--- src/rtl/ad9516_spi_resp_if.sv ---
// Bus bundle between the AD9516 SPI responder and its environment.
//  slave  : view used by the responder (SPI pins in, SDO out, register bank strobes out)
//  master : view used by the config master / register bank side
interface ad9516_spi_resp_if #(
  parameter int unsigned ADDR_W = 13
);
  logic              spi_cs_n;
  logic              spi_sclk;
  logic              spi_sdi;
  logic              spi_sdo;
  logic              spi_sdo_oe;
  logic              reg_wr_en;
  logic              reg_rd_en;
  logic [ADDR_W-1:0] reg_addr;
  logic [7:0]        reg_wr_data;
  logic [7:0]        reg_rd_data;
  logic              update_pulse;
  logic              frame_err;
  logic              busy;

  modport slave (
    input  spi_cs_n, spi_sclk, spi_sdi, reg_rd_data,
    output spi_sdo, spi_sdo_oe, reg_wr_en, reg_rd_en, reg_addr, reg_wr_data,
           update_pulse, frame_err, busy
  );

  modport master (
    output spi_cs_n, spi_sclk, spi_sdi, reg_rd_data,
    input  spi_sdo, spi_sdo_oe, reg_wr_en, reg_rd_en, reg_addr, reg_wr_data,
           update_pulse, frame_err, busy
  );
endinterface

--- src/rtl/ad9516_spi_resp.sv ---
// AD9516 serial-port responder: oversamples CS/SCLK/SDI in the clk domain, decodes
// 16-bit instruction + data byte frames (MSB first) into register write/read strobes
// and shifts readback bytes out on SDO.
//  clk, rst : system clock, asynchronous active-high reset
//  bus      : slave modport (SPI pins, register bank strobes, update/error/busy flags)
module ad9516_spi_resp #(
  parameter int unsigned       ADDR_W      = 13,
  parameter int unsigned       SYNC_STAGES = 2,
  parameter logic [ADDR_W-1:0] UPDATE_ADDR = 13'h232
) (
  input  logic              clk,
  input  logic              rst,
  ad9516_spi_resp_if.slave  bus
);

  typedef enum logic [2:0] {IDLE, INSTR, WDATA, RDATA, DONE} state_t;

  logic [SYNC_STAGES-1:0] cs_sync, sclk_sync, sdi_sync;
  logic                   cs_d, sclk_d;
  logic                   cs_s, sclk_s, sdi_s;
  logic                   cs_fall, cs_rise, sclk_rise_c, sclk_fall_c;

  state_t            state, state_n;
  logic [3:0]        bit_cnt, bit_cnt_n;
  logic [15:0]       shift, shift_n;
  logic [ADDR_W-1:0] addr, addr_n;
  logic [1:0]        left, left_n;
  logic              stream, stream_n;
  logic [7:0]        sdo_sr, sdo_n;

  logic              wr_en_q, wr_en_n;
  logic              rd_en_q, rd_en_n;
  logic [ADDR_W-1:0] reg_addr_q, reg_addr_n;
  logic [7:0]        wr_data_q, wr_data_n;
  logic              upd_q, upd_n;
  logic              err_q, err_n;
  logic              busy_q, busy_n;
  logic              oe_q, oe_n;

  // Pin synchronisers plus one history flop for edge detection
  always_ff @(posedge clk or posedge rst) begin
    if (rst) begin
      cs_sync   <= '0;
      sclk_sync <= '0;
      sdi_sync  <= '0;
      cs_d      <= 1'b0;
      sclk_d    <= 1'b0;
    end else begin
      cs_sync   <= {cs_sync[SYNC_STAGES-2:0], bus.spi_cs_n};
      sclk_sync <= {sclk_sync[SYNC_STAGES-2:0], bus.spi_sclk};
      sdi_sync  <= {sdi_sync[SYNC_STAGES-2:0], bus.spi_sdi};
      cs_d      <= cs_sync[SYNC_STAGES-1];
      sclk_d    <= sclk_sync[SYNC_STAGES-1];
    end
  end

  assign cs_s    = cs_sync[SYNC_STAGES-1];
  assign sclk_s  = sclk_sync[SYNC_STAGES-1];
  assign sdi_s   = sdi_sync[SYNC_STAGES-1];
  assign cs_fall = ~cs_s & cs_d;
  assign cs_rise = cs_s & ~cs_d;
  // Gated on the previous CS sample so an SCLK edge coinciding with CS release still counts
  assign sclk_rise_c = sclk_s & ~sclk_d & ~cs_d;
  assign sclk_fall_c = ~sclk_s & sclk_d & ~cs_d;

  // State and output registers
  always_ff @(posedge clk or posedge rst) begin
    if (rst) begin
      state      <= IDLE;
      bit_cnt    <= '0;
      shift      <= '0;
      addr       <= '0;
      left       <= '0;
      stream     <= 1'b0;
      sdo_sr     <= '0;
      wr_en_q    <= 1'b0;
      rd_en_q    <= 1'b0;
      reg_addr_q <= '0;
      wr_data_q  <= '0;
      upd_q      <= 1'b0;
      err_q      <= 1'b0;
      busy_q     <= 1'b0;
      oe_q       <= 1'b0;
    end else begin
      state      <= state_n;
      bit_cnt    <= bit_cnt_n;
      shift      <= shift_n;
      addr       <= addr_n;
      left       <= left_n;
      stream     <= stream_n;
      sdo_sr     <= sdo_n;
      wr_en_q    <= wr_en_n;
      rd_en_q    <= rd_en_n;
      reg_addr_q <= reg_addr_n;
      wr_data_q  <= wr_data_n;
      upd_q      <= upd_n;
      err_q      <= err_n;
      busy_q     <= busy_n;
      oe_q       <= oe_n;
    end
  end

  // Frame decode: next state and next output values
  always_comb begin
    state_n    = state;
    bit_cnt_n  = bit_cnt;
    shift_n    = shift;
    addr_n     = addr;
    left_n     = left;
    stream_n   = stream;
    sdo_n      = sdo_sr;
    wr_en_n    = 1'b0;
    rd_en_n    = 1'b0;
    reg_addr_n = reg_addr_q;
    wr_data_n  = wr_data_q;
    upd_n      = 1'b0;
    err_n      = 1'b0;
    busy_n     = busy_q;
    oe_n       = oe_q;

    // Read data is valid in the same clk the read strobe is presented
    if (rd_en_q) sdo_n = bus.reg_rd_data;

    unique case (state)
      IDLE: begin
        if (cs_fall) begin
          state_n   = INSTR;
          bit_cnt_n = '0;
          shift_n   = '0;
          busy_n    = 1'b1;
        end
      end
      INSTR: begin
        if (sclk_rise_c) begin
          shift_n   = {shift[14:0], sdi_s};
          bit_cnt_n = bit_cnt + 4'd1;
          if (bit_cnt == 4'd15) begin
            addr_n   = shift_n[ADDR_W-1:0];
            left_n   = shift_n[14:13];
            stream_n = &shift_n[14:13];
            if (shift_n[15]) begin
              state_n    = RDATA;
              rd_en_n    = 1'b1;
              reg_addr_n = shift_n[ADDR_W-1:0];
              oe_n       = 1'b1;
            end else begin
              state_n = WDATA;
            end
          end
        end
      end
      WDATA: begin
        if (sclk_rise_c) begin
          shift_n   = {shift[14:0], sdi_s};
          bit_cnt_n = bit_cnt + 4'd1;
          if (bit_cnt == 4'd7) begin
            bit_cnt_n  = '0;
            wr_en_n    = 1'b1;
            reg_addr_n = addr;
            wr_data_n  = shift_n[7:0];
            upd_n      = (addr == UPDATE_ADDR) && shift_n[0];
            addr_n     = addr - ADDR_W'(1);
            left_n     = left - 2'd1;
            if (!stream && left == 2'd0) state_n = DONE;
          end
        end
      end
      RDATA: begin
        // First fall of each byte leaves bit7 in place; later falls advance
        if (sclk_fall_c && bit_cnt != 4'd0) sdo_n = {sdo_sr[6:0], 1'b0};
        if (sclk_rise_c) begin
          bit_cnt_n = bit_cnt + 4'd1;
          if (bit_cnt == 4'd7) begin
            bit_cnt_n = '0;
            addr_n    = addr - ADDR_W'(1);
            left_n    = left - 2'd1;
            if (!stream && left == 2'd0) begin
              state_n = DONE;
              oe_n    = 1'b0;
              sdo_n   = '0;
            end else begin
              rd_en_n    = 1'b1;
              reg_addr_n = addr - ADDR_W'(1);
            end
          end
        end
      end
      DONE: begin
        oe_n = 1'b0;
      end
      default: state_n = IDLE;
    endcase

    // CS release aborts any frame; a byte completing in the same clk is kept
    if (cs_rise && state != IDLE) begin
      state_n = IDLE;
      busy_n  = 1'b0;
      oe_n    = 1'b0;
      sdo_n   = '0;
      rd_en_n = 1'b0;
      err_n   = (state == INSTR || state == WDATA || state == RDATA) && (bit_cnt_n != 4'd0);
    end
  end

  assign bus.spi_sdo      = sdo_sr[7];
  assign bus.spi_sdo_oe   = oe_q;
  assign bus.reg_wr_en    = wr_en_q;
  assign bus.reg_rd_en    = rd_en_q;
  assign bus.reg_addr     = reg_addr_q;
  assign bus.reg_wr_data  = wr_data_q;
  assign bus.update_pulse = upd_q;
  assign bus.frame_err    = err_q;
  assign bus.busy         = busy_q;

endmodule
--- src/flat_wrapper.sv ---
// flat-port wrapper written by rule: the top's interface ports become plain ports
module ad9516_spi_resp_flat 
#(
  parameter int unsigned       ADDR_W      = 13,
  parameter int unsigned       SYNC_STAGES = 2,
  parameter logic [ADDR_W-1:0] UPDATE_ADDR = 13'h232
)
  (clk, rst, bus_spi_cs_n, bus_spi_sclk, bus_spi_sdi, bus_reg_rd_data, bus_spi_sdo, bus_spi_sdo_oe, bus_reg_wr_en, bus_reg_rd_en, bus_reg_addr, bus_reg_wr_data, bus_update_pulse, bus_frame_err, bus_busy);
  ad9516_spi_resp_if #(.ADDR_W(ADDR_W)) bus_i ();
  input  logic clk;
  input  logic rst;
  input wire logic [$bits(bus_i.spi_cs_n)-1:0] bus_spi_cs_n;
  input wire logic [$bits(bus_i.spi_sclk)-1:0] bus_spi_sclk;
  input wire logic [$bits(bus_i.spi_sdi)-1:0] bus_spi_sdi;
  input wire logic [$bits(bus_i.reg_rd_data)-1:0] bus_reg_rd_data;
  output wire logic [$bits(bus_i.spi_sdo)-1:0] bus_spi_sdo;
  output wire logic [$bits(bus_i.spi_sdo_oe)-1:0] bus_spi_sdo_oe;
  output wire logic [$bits(bus_i.reg_wr_en)-1:0] bus_reg_wr_en;
  output wire logic [$bits(bus_i.reg_rd_en)-1:0] bus_reg_rd_en;
  output wire logic [$bits(bus_i.reg_addr)-1:0] bus_reg_addr;
  output wire logic [$bits(bus_i.reg_wr_data)-1:0] bus_reg_wr_data;
  output wire logic [$bits(bus_i.update_pulse)-1:0] bus_update_pulse;
  output wire logic [$bits(bus_i.frame_err)-1:0] bus_frame_err;
  output wire logic [$bits(bus_i.busy)-1:0] bus_busy;
  assign bus_i.spi_cs_n = bus_spi_cs_n;
  assign bus_i.spi_sclk = bus_spi_sclk;
  assign bus_i.spi_sdi = bus_spi_sdi;
  assign bus_i.reg_rd_data = bus_reg_rd_data;
  assign bus_spi_sdo = bus_i.spi_sdo;
  assign bus_spi_sdo_oe = bus_i.spi_sdo_oe;
  assign bus_reg_wr_en = bus_i.reg_wr_en;
  assign bus_reg_rd_en = bus_i.reg_rd_en;
  assign bus_reg_addr = bus_i.reg_addr;
  assign bus_reg_wr_data = bus_i.reg_wr_data;
  assign bus_update_pulse = bus_i.update_pulse;
  assign bus_frame_err = bus_i.frame_err;
  assign bus_busy = bus_i.busy;
  ad9516_spi_resp #(.ADDR_W(ADDR_W), .SYNC_STAGES(SYNC_STAGES), .UPDATE_ADDR(UPDATE_ADDR)) u_core (.clk(clk), .rst(rst), .bus(bus_i));
endmodule
--- config.mk ---
export PLATFORM = asap7
export DESIGN_NAME = ad9516_spi_resp_flat
export DESIGN_NICKNAME = d
export VERILOG_FILES = /design/src/rtl/ad9516_spi_resp_if.sv /design/src/rtl/ad9516_spi_resp.sv /design/src/flat_wrapper.sv
export SDC_FILE = /design/constraint.sdc
export NUM_CORES = 1
export LEC_CHECK = 0
export ABC_AREA = 1
export BUFFER_PORTS_ARGS = -buffer_cell BUFx2_ASAP7_75t_R
export CAP_MARGIN = 30
export CORE_ASPECT_RATIO = 1.75
export CORE_MARGIN = 3
export CORE_UTILIZATION = 61
export CORNER = BC
export DETAILED_ROUTE_END_ITERATION = 10
export PLACE_DENSITY = 0.86
export REMOVE_ABC_BUFFERS = 1
export SETUP_SLACK_MARGIN = 50.0
export SLEW_MARGIN = 0
export SYNTH_ARGS = -nofsm -noshare
export SYNTH_HDL_FRONTEND = slang
export SYNTH_SLANG_ARGS = --single-unit
--- constraint.sdc ---
# times in ps, capacitances in fF
create_clock -name clk -period 281 [get_ports clk]
set_input_delay 28.1 -clock clk [delete_from_list [all_inputs] [get_ports clk]]
set_output_delay 28.1 -clock clk [all_outputs]
set_load 2 [all_outputs]
## Word level (Yosys, flattened, before mapping)

Index checks and enable logic that the tools add are counted.

| storage, ports and cells | value |
|---|---|
| bits in registers | 81 |
| logic and storage cells | 162 |

| operators by class | value |
|---|---|
| $add $sub $neg | 3 |
| equality and inequality tests | 30 |
| multiplexer cells | 69 |
| bitwise gates (word level) | 10 |
| reductions and logical operators | 30 |

Operators with widths:

| cell | count |
|---|---|
| $mux W13 | 12 |
| $mux W8 | 7 |
| $pmux W13 S3 | 1 |
| $mux W15 | 2 |
| $ne A3 B1 Y1 const B | 10 |
| $pmux W15 S2 | 1 |
| $pmux W13 S2 | 1 |
| $mux W1 | 25 |
| $ne A2 B1 Y1 const B | 12 |
| $mux W3 | 7 |
| $mux W4 | 4 |
| $reduce_and A7 Y1 | 2 |
| $eq A13 B10 Y1 const B | 1 |
| $sub A13 B1 Y13 const B | 1 |
| $pmux W3 S4 | 1 |
| $pmux W4 S3 | 1 |
| $reduce_bool A4 Y1 | 3 |
| $reduce_and A3 Y1 | 3 |
| $reduce_and A9 Y1 | 1 |
| $mux W2 | 4 |
| $reduce_bool A2 Y1 | 4 |
| $and A1 B1 Y1 | 6 |
| $eq A3 B2 Y1 const B | 2 |
| $reduce_bool A3 Y1 | 2 |
| 19 further kinds | 29 |

## Depth between registers and ports, before layout

Gate-level depths: netlist of the first run.

| logic depth | value |
|---|---|
| depth in word-level cells | 10 |
| gate-level depth with buffers | 10 |
| mapped depth without buffers | 9 |

## Least setup slack after synthesis of the first run

No wires, ideal clock.

| timing | value |
|---|---|
| kind | register to register |
| start | reg u_core.state[2] |
| end | reg u_core.reg_addr_q[0] (netlist: u_core.bus.reg_addr[0]) |
| setup time | 15.0 ps |
| arrival | 202.2 ps |
| data required time | 266.0 ps |
| setup slack | 63.8 ps |
| stages on the path, launching flop included | 11 |
| clock period less this slack | 217.2 ps |
| cells stage by stage | DFFASRHQNx1 NAND2x2 NOR2x2 INVx4 AOI21x1 NOR2x2 NAND2x2 NOR2x2 BUFx6f NOR2x2 AOI21x1 |

| on the way | value |
|---|---|
| word-level cells in the longest chain between the ends | 3 |

RTL lines:

| element | line | source |
|---|---|---|
| start: declaration | ad9516_spi_resp.sv:23 | `state_t state, state_n;` |
| start signal: assignment | ad9516_spi_resp.sv:85 | `state <= state_n;` |
| $eq A3 B1 Y1 or $eq A3 B2 Y1 (tied branches) | ad9516_spi_resp.sv:124 | `unique case (state)` |
| $ne A2 B1 Y1 (no source line) (tied with other cells) | -- |  |
| $reduce_and A9 Y1 (no source line) | -- |  |
| end signal: assignment | ad9516_spi_resp.sv:94 | `reg_addr_q <= reg_addr_n;` |
| end: declaration | ad9516_spi_resp.sv:33 | `logic [ADDR_W-1:0] reg_addr_q, reg_addr_n;` |

Several ways; a longest one is shown, not always the timed one.
A chain may end at the register's enable or synchronous reset.

## Worst setup path in the final report of the first run

| timing | value |
|---|---|
| start | reg u_core.state[2] |
| end | reg u_core.wr_data_q[0] (netlist: u_core.bus.reg_wr_data[0]) |

| on the way | value |
|---|---|
| word-level cells in the longest chain between the ends | 2 |

RTL lines:

| element | line | source |
|---|---|---|
| $eq A3 B2 Y1 | ad9516_spi_resp.sv:124 |  |
| $reduce_and A3 Y1 (no source line) | -- |  |
| end signal: assignment | ad9516_spi_resp.sv:95 | `wr_data_q <= wr_data_n;` |
| end: declaration | ad9516_spi_resp.sv:34 | `logic [7:0] wr_data_q, wr_data_n;` |

No other way between the ends.

==> impl_metrics.yaml, run 1 <==
routing:
  dr_wl_m4_um: 122
  vias_per_cell: 6.29
  wire_per_inst_um: 1.88
  drt_wl_total_mm: 1.43
  final_antenna_net_count: 0
  drt_iter0_drc: 127
  m3_wirelength_um: 840
  drc: 0
  dr.pass1.iters: 4
  drt-m2-wl_um: 403
  vias: 4796
worst_setup_path:
  worstPathMaxFanout: 14
  cp_top_family: "simple AND/OR/NAND/NOR gates"
  worstPathCellList: "INVx2 > NOR2x2 > AND2x2 > BUFx3 > AND2x2 > INVx1 > AO21x1"
  end_kind: "flip-flop"
  cp.arrival_ps: 264
  crit_slowest_cell: "DFFASRHQNx1"
  crit_required_ps: 317
  cp_num_buf_inv: 3
  criticalPathCategory: "flip-flop to flip-flop"
  slowest_delay_ps: 56
  crit_path_start_kind: "flip-flop"
  crit_top_cell: "AND2x2"
die:
  row_count: 51
  boundaryPins: 41
  die_w_um: 14.1
  core_um2: 111
  die_area_um2: 284
  start_util_pct: 63.0
  dieHeight_um: 20.1
flow_run:
  cap_violations: 0
logic_synthesis:
  syn-mean-instance-area_um2: 0.141
  synthCells: 495
  yosysSeqAreaShare_pct: 44.0
  ys_seq_elements: 81
  synth_compound_area_share_pct: 23.8
  synth_fa_ha_area_share_pct: 0
  synth_area_leaders: "DFFASRHQNx1, AOI21x1, INVx1"
  synth_top_area_cell: "DFFASRHQNx1"
  synth_area_um2: 69.8
  synth_comb_area_leader: "compound AO/OA/AOI/OAI gates"
  yosysTopAreaCellShare_pct: 44.0
  synth_simple_gate_area_share_pct: 22.2
  ys_types: 35
  synth_xor_area_share_pct: 1.84
  yosysWarningCount: 1
cells_and_area:
  fill_cells: 547
  drive_above_1_share_pct: 27.7
  layout_common_cells: "INVx1, DFFASRHQNx1, TIEHIx1"
  insertedDiodeCount: 0
  final_nets: 668
  layout_commonest_cell: "INVx1"
  syn_to_final_growth_pct: 19.7
  post-route-cell-area_um2: 83.6
  final_util_pct: 75.4
place:
  post-place-ws_ps: 29.0
  io_buffers: 40
  placed_cell_area_um2: 78.6
  gp_congestion: 0.599
  dp_hpwl_mm: 1.09
sta:
  slew_violations: 0
  fin_worst_skew_ps: 3.42
  postLayoutSetupSlackWorst_ps: 52.5
  fin_crit_sh_pct: 81.3
  max_freq_mhz: 4380
  setup_viol: 0
  hold_violations: 0
  slew_headroom_pct: 57.9
  worst_slew_pin_slew_ps: 135
  rsz0062_at_grt: "no"
  min_period_ps: 228
  fin_tns_setup_ps: 0
clock_network:
  clock_sinks: 81
  clock-root-buffer: "BUFx4"
  h-tree-depth: 3
  clk_pin_slew_ps: 19
  numCtsBuffers: 9
  max-clock-path-buffers: 2
  cts_tree: "built"
  clock_latency_ps: 49
global_routing:
  grt_util_all_layers_pct: 6.12
  grt_pass1_wl_mm: 2.28
  grt_pass1_vias: 4740
  grt_start_max_net_pins: 40
  gr-total-overflow: 0
power:
  ir_drop_mv: 6.31
  p_total_uw: 2040
  p_per_area_nw_per_um2: 24500
  total_leakage_power_uw: 0.0403
outcome:
  status: "completed"
min_path:
  min_path_type: "input port to async pin"
[state kept, by name, summed over array words and instances, names as in the netlist, 2 cells and up]
name	cells
u_core.shift	15
u_core.addr	13
u_core.bus.reg_addr	13
u_core.bus.reg_wr_data	8
u_core.sdo_sr	8
u_core.bit_cnt	4
u_core.state	3
u_core.cs_sync	2
u_core.left	2
u_core.sclk_sync	2
u_core.sdi_sync	2
[per-stage QoR]
step | hold slack [ps] | instances
floorplan | 18.1 | 559
global placement | 29.3 | 710
detailed placement | 29.3 | 710
CTS | 1.37 | 751
global route | 1.95 | 762
finish | 0.855 | 762
[kinds of logic (layout without fill, tap and decap cells)]
family,after synthesis,after routing
other,1,81
AND/OR/NAND/NOR,147,147
flip-flops,81,81
XOR/XNOR,8,8
buffers and inverters,110,195
AO/OA/AOI/OAI,148,148
[where the power goes]
group          internal, uW  switching, uW
registers               483           80.2
logic                   505            724
clock network          90.6            161
[repair_timing]
| action | 4_1_cts | 5_1_grt |
|---|---|---|
| hold buffers | 11 | 0 |
| endpoints found under the hold margin | 5 | 0 |
| endpoints found under the setup margin | 49 | 25 |
| resized for setup | 5 | 4 |
| pin swaps | 2 | 3 |
| setup buffers | 14 | 11 |
[final timing paths]
check,from,end,slack [ps],cells past startpoint
hold / removal,rst,u_core.addr[10],0.9,2
setup / recovery,u_core.state[2],u_core.bus.reg_wr_data[0],53,7
setup reg to reg,u_core.state[2],u_core.bus.reg_wr_data[0],53,7
min in group clk,bus_reg_rd_data[0],u_core.sdo_sr[0],3,4
max in group asynchronous,rst,u_core.shift[1],194,3
hold reg to reg,u_core.cs_sync[0],u_core.cs_sync[1],29,1
[cell type report]
cell class	instances	area [um2]	area share, %
clock buffer	9	0.919	1.10
clock inverter	7	0.554	0.663
inverter	94	4.26	5.10
multi-input combinational	303	33.7	40.3
sequential	81	30.7	36.7
tap	102	2.97	3.56
tie	81	3.54	4.24
timing repair buffer	85	6.90	8.25
[synthesized netlist by cell type (all sizes together)]
cell type and count:
NOR3 10, NOR2 55, OR2 1, NAND2 29
BUF 16, XNOR2 2, AOI22 2, OAI21 26
OR3 1, INV 94, AND3 12, AOI211 3
TIEHI 1, AND4 3, NAND3 6, OAI22 2
OA21 13, DFFASRHQN 81, AND5 1, XOR2 6
AO22 27, AO21 39, OA211 1, AOI21 34
AND2 29, AO32 1
[per-layer routing]
layer  GRT usage, %  part of all wire [%]
M2             10.4                    28
M3             14.4                    59
M4             2.07                   8.5
M5             2.52                   4.5
M6                0                     0
M7                0                     0
Note: power is estimated with default switching activity, not from simulation.
==> run 2, diff against run 1 <==
--- a/config.mk
+++ b/config.mk
@@ -10,10 +10,10 @@
 export CAP_MARGIN = 30
 export CORE_ASPECT_RATIO = 1.75
 export CORE_MARGIN = 3
-export CORE_UTILIZATION = 61
+export CORE_UTILIZATION = 55
 export CORNER = BC
 export DETAILED_ROUTE_END_ITERATION = 10
-export PLACE_DENSITY = 0.86
+export PLACE_DENSITY = 0.82
 export REMOVE_ABC_BUFFERS = 1
 export SETUP_SLACK_MARGIN = 50.0
 export SLEW_MARGIN = 0
==> constraint.sdc (replaced) <==
# times in ps, capacitances in fF
create_clock -name clk -period 210 [get_ports clk]
set_input_delay 21 -clock clk [delete_from_list [all_inputs] [get_ports clk]]
set_output_delay 21 -clock clk [all_outputs]
set_load 2 [all_outputs]
==> impl_metrics.yaml, run 2 (same netlist as run 1, synthesis figures left out) <==
outcome:
  status: "completed"
place:
  dp_hpwl_mm: 1.11
  io_buffers: 40
  dp.cells: 739
  post-place-ws_ps: 3.00
  gp_congestion: 0.574
clock_network:
  h-tree-depth: 3
  cts_tree: "built"
  clock-root-buffer: "BUFx4"
  clock_sinks: 81
  numCtsBuffers: 9
  clock_latency_ps: 49
  clk_pin_slew_ps: 20
  max-clock-path-buffers: 2
cells_and_area:
  layout_commonest_cell: "INVx1"
  layout_common_cells: "INVx1, DFFASRHQNx1, TIEHIx1"
  syn_to_final_growth_pct: 30.4
  drive_above_1_share_pct: 36.0
  largest_register_ffs: 15
  final_nets: 716
  top_register: "u_core.shift"
  finalNonFillerCells: 816
  insertedDiodeCount: 0
global_routing:
  grt_use_m2_pct: 9.49
  grt_pass1_wl_mm: 2.28
  grt_pass1_vias: 4684
  gr-total-overflow: 0
  grt-busiest-layer: "M3"
  grt_util_all_layers_pct: 5.76
  grt_util_m3_pct: 14.5
  grt.m4_usage_pct: 1.65
  grt_start_max_net_pins: 51
min_path:
  min_path_type: "input port to flip-flop"
power:
  swShare_pct: 45.0
  p_switching_uw: 1370
  p_int_uw: 1670
  ir_drop_mv: 9.02
  total_leakage_power_uw: 0.0490
  p_per_area_nw_per_um2: 33400
  p_comb_share_pct: 63.3
  p_clk_share_pct: 12.2
  power_frac_seq_pct: 24.5
routing:
  drc: 0
  final_antenna_net_count: 0
  drt_iter0_drc: 96
  vias: 5078
  drt-m2-wl_um: 421
  dr.pass1.iters: 6
  wire_per_inst_um: 1.84
  m3_wirelength_um: 917
  dr_wl_m4_um: 107
  vias_per_cell: 6.22
  drt_wl_total_mm: 1.50
die:
  dieHeight_um: 20.9
  die_area_um2: 303
  start_util_pct: 56.5
  core_um2: 124
  row_count: 54
  boundaryPins: 41
  die_w_um: 14.5
worst_setup_path:
  criticalPathCategory: "flip-flop to flip-flop"
  crit_required_ps: 245
  cp.arrival_ps: 242
  crit_path_start_kind: "flip-flop"
  end_kind: "flip-flop"
  worstPathMaxFanout: 21
sta:
  setup_viol: 0
  hold_ws_ps: 4.46
  slew_violations: 0
  fin_crit_sh_pct: 98.7
  rsz0062_at_grt: "yes"
  fin_worst_skew_ps: 3.24
  postLayoutSetupSlackWorst_ps: 2.80
  worst_slew_pin_slew_ps: 78.0
  hold_violations: 0
  min_period_ps: 207
  max_freq_mhz: 4830
  slew_headroom_pct: 75.6
flow_run:
  cap_violations: 0
==> run 2: cell count changes in the layout (fill, tap and decap cells not counted), moves of 5 or more <==
cell | previous run | this run
BUFx6f | 3 | 24
AND2x2 | 28 | 22
BUFx3 | 30 | 50
INVx1 | 88 | 83
NOR2x2 | 18 | 26
AO22x1 | 27 | 21
AO22x2 | 0 | 6
NOR2x1 | 37 | 30
AND2x4 | 0 | 7
==> run 2: repair_timing <==
| action | 4_1_cts | 5_1_grt |
|---|---|---|
| setup buffers | 22 | 23 |
| endpoints found under the setup margin | 73 | 72 |
| pin swaps | 12 | 31 |
| endpoints found under the hold margin | 60 | 0 |
| resized for setup | 46 | 30 |
| cloned | 2 | 0 |
| hold buffers | 14 | 0 |
==> run 2: routing by layer <==
| layer | share of wire (%) | vias up |
|---|---|---|
| M2 | 28 | 2817 |
| M4 | 7.1 | 45 |
| M6 | 0 | 0 |
| M3 | 61 | 285 |
| M1 | - | 1931 |
| M7 | 0 | - |
| M5 | 3.7 | 0 |
==> run 2: cell type report <==
class                      count  area (um2)
clock buffer                  10        1.15
timing repair inverter         1      0.0729
clock inverter                 6       0.496
tap                          108        3.15
multi-input combinational    304        35.1
inverter                      94        4.37
timing repair buffer         131        12.5
fill                         568        32.6
sequential                    81        30.7
tie                           81        3.54
==> run 2: path summary, 6_finish.rpt <==
check,to,cells past startpoint,slack (ps),startpoint
worst min-delay path,u_core.sdo_sr[6],5,4,bus_reg_rd_data[6]
min in group asynchronous,u_core.sdo_sr[4],5,10,rst
worst max-delay path,u_core.addr[2],8,3,u_core.state[2]
worst min register to register,u_core.sdi_sync[1],1,31,u_core.sdi_sync[0]
max in group asynchronous,u_core.addr[4],5,166,rst
worst max register to register,u_core.addr[2],8,3,u_core.state[2]
==> run 2: worst max-delay path, cell delays in order, from the launching register on <==
cell	delay (ps)
DFFASRHQNx1	56
NAND2x2	19
NOR2x2	16
AOI21x1	15
NOR2x2	15
NAND2x1	14
BUFx6f	23
AND2x2	18
AO21x1	12
==> run 2: power by group through the flow <==
stage	Clock [uW]	Combinational, uW	Sequential (uW)
CTS	370	1780	744
floorplan	0	1280	764
detailed placement	0	1590	764
global placement	0	1570	762
finish	371	1920	744
global route	388	1990	751
==> run 2: through the flow <==
step	utilization, %	total power, uW	instance area (um2)	setup TNS (ps)
2_1_floorplan	-	2040	71.8	-2427
3_3_place_gp	65.5	2330	80.9	0
3_5_place_dp	65.5	2350	80.9	0
4_1_cts	70.7	2890	87.4	0
5_1_grt	73.6	3130	91.0	-23.9
6_report	73.6	3040	91.0	0
==> run 3, diff against run 2 <==
--- a/config.mk
+++ b/config.mk
@@ -6,6 +6,7 @@
 export NUM_CORES = 1
 export LEC_CHECK = 0
 export ABC_AREA = 1
+export ABC_CLOCK_PERIOD_IN_PS = 210
 export BUFFER_PORTS_ARGS = -buffer_cell BUFx2_ASAP7_75t_R
 export CAP_MARGIN = 30
 export CORE_ASPECT_RATIO = 1.75
@@ -15,7 +16,6 @@
 export DETAILED_ROUTE_END_ITERATION = 10
 export PLACE_DENSITY = 0.82
 export REMOVE_ABC_BUFFERS = 1
-export SETUP_SLACK_MARGIN = 50.0
 export SLEW_MARGIN = 0
 export SYNTH_ARGS = -nofsm -noshare
 export SYNTH_HDL_FRONTEND = slang
==> impl_metrics.yaml, run 3 (same netlist as run 1, synthesis figures left out) <==
outcome:
  status: "completed"
clock_network:
  cts_tree: "built"
  h-tree-depth: 3
  clock_sinks: 81
  clock_latency_ps: 48
  numCtsBuffers: 9
  max-clock-path-buffers: 2
  clock-root-buffer: "BUFx4"
  clk_pin_slew_ps: 20
sta:
  rsz0062_at_grt: "yes"
  slew_violations: 0
  fin_worst_skew_ps: 3.15
  min_period_ps: 207
  hold_violations: 0
  fin_tns_setup_ps: 0
  worst_slew_pin_slew_ps: 106
  max_freq_mhz: 4820
  fin_crit_sh_pct: 98.8
  slew_headroom_pct: 67.0
  setup_viol: 0
die:
  core_um2: 124
  start_util_pct: 56.5
  row_count: 54
  boundaryPins: 41
  die_w_um: 14.5
  die_area_um2: 303
  dieHeight_um: 20.9
cells_and_area:
  layout_commonest_cell: "INVx1"
  drive_above_1_share_pct: 28.6
  top_register: "u_core.shift"
  largest_register_ffs: 15
  layout_common_cells: "INVx1, DFFASRHQNx1, TIEHIx1"
  insertedDiodeCount: 0
  final_nets: 675
  syn_to_final_growth_pct: 21.2
global_routing:
  grt_start_max_net_pins: 51
  gr-total-overflow: 0
  grt_pass1_wl_mm: 2.18
  grt_util_all_layers_pct: 5.48
  grt_pass1_vias: 4492
min_path:
  hold_end: "u_core.sdo_sr[6]"
  hp-start: "bus_reg_rd_data[6]"
  min_path_type: "input port to flip-flop"
  hold_depth: 5
worst_setup_path:
  crit_slowest_cell: "DFFASRHQNx1"
  cp.arrival_ps: 242
  slowest_delay_ps: 56
  r2r_slack_ps: 3
  r2r_end: "u_core.addr[2]"
  crit_required_ps: 244
  crit_path_start_kind: "flip-flop"
  worstPathCellList: "NAND2x2 > NOR2x2 > AOI21x1 > NOR2x2 > NAND2x1 > BUFx6f > AND2x2 > AO21x1"
  reg2reg_depth: 8
  crit_top_cell: "NOR2x2"
  criticalPathCategory: "flip-flop to flip-flop"
  rr_startpoint: "u_core.state[2]"
  worstPathMaxFanout: 11
  end_kind: "flip-flop"
routing:
  wire_per_inst_um: 1.78
  vias: 4768
  m3_wirelength_um: 824
  drt-m2-wl_um: 408
  drt_iter0_drc: 79
  final_antenna_net_count: 0
  drt_wl_total_mm: 1.38
  drc: 0
  dr_wl_m4_um: 92
  vias_per_cell: 6.15
  dr.pass1.iters: 4
place:
  io_buffers: 40
  gp_congestion: 0.574
  dp_hpwl_mm: 1.11
power:
  total_leakage_power_uw: 0.0414
  p_per_area_nw_per_um2: 32700
  p_total_uw: 2760
  ir_drop_mv: 8.10
flow_run:
  cap_violations: 0
[run 3: area by class of cell]
cell class                      instances  area [um2]
Inverter                               94        4.27
Fill cell                             651        39.0
Tie cell                               81        3.54
Timing Repair Buffer                   92        7.70
Tap cell                              108        3.15
Clock inverter                          6       0.496
Multi-Input combinational cell        303        33.5
Sequential cell                        81        30.7
Clock buffer                           10        1.15
[run 3: worst max-delay path by stage]
stage                     from                 endpoint
6_report       u_core.state[2]           u_core.addr[2]
5_1_grt        u_core.state[2]   u_core.bus.reg_addr[2]
4_1_cts        u_core.state[0]         u_core.shift[10]
3_5_place_dp   u_core.state[2]  u_core.bus.reg_addr[12]
3_3_place_gp   u_core.state[2]  u_core.bus.reg_addr[12]
2_1_floorplan  u_core.state[2]           u_core.left[0]
[run 3: routing by layer]
layer	up-vias	global-route usage, %	share of wire [%]
M2	2637	9.19	30
M6	0	0	0
M1	1851	-	-
M5	0	1.71	3.9
M7	-	0	0
M4	55	1.58	6.7
M3	225	13.6	60
[run 3: timing repair]
action	CTS	global route
hold endpoints to repair	60	0
cloned	0	1
setup buffers	1	4
hold buffers	14	0
pin swaps	1	2
endpoints found under the setup margin	2	49
resized for setup	0	15
[run 3: power by group]
| part | internal [uW] | switching (uW) | leakage, uW |
|---|---|---|---|
| Sequential | 646 | 104 | 0.00874 |
| Combinational | 685 | 960 | 0.0314 |
| Clock | 152 | 216 | 0.00127 |
| Total | 1480 | 1280 | 0.0414 |
[run 3: worst max-delay path, delay by kind of cell (launching register included)]
| family | cells | cell delay [ps] |
|---|---|---|
| compound gates | 2 | 28 |
| flops | 1 | 56 |
| simple gates | 5 | 84 |
| buf+inv | 1 | 20 |
[run 3: metrics by stage]
step                      util [%]  setup WS [ps]  area, um2  hold slack [ps]  std cells
after floorplan                  -          -96.6       71.8             11.0        559
after global placement        65.5           6.29       80.9             22.2        739
after detailed placement      65.5           3.00       80.9             22.2        739
after CTS                     67.7           1.20       83.7             2.49        770
after global routing          68.4          -2.09       84.6             2.80        775
final                         68.4           2.58       84.6             3.51        775
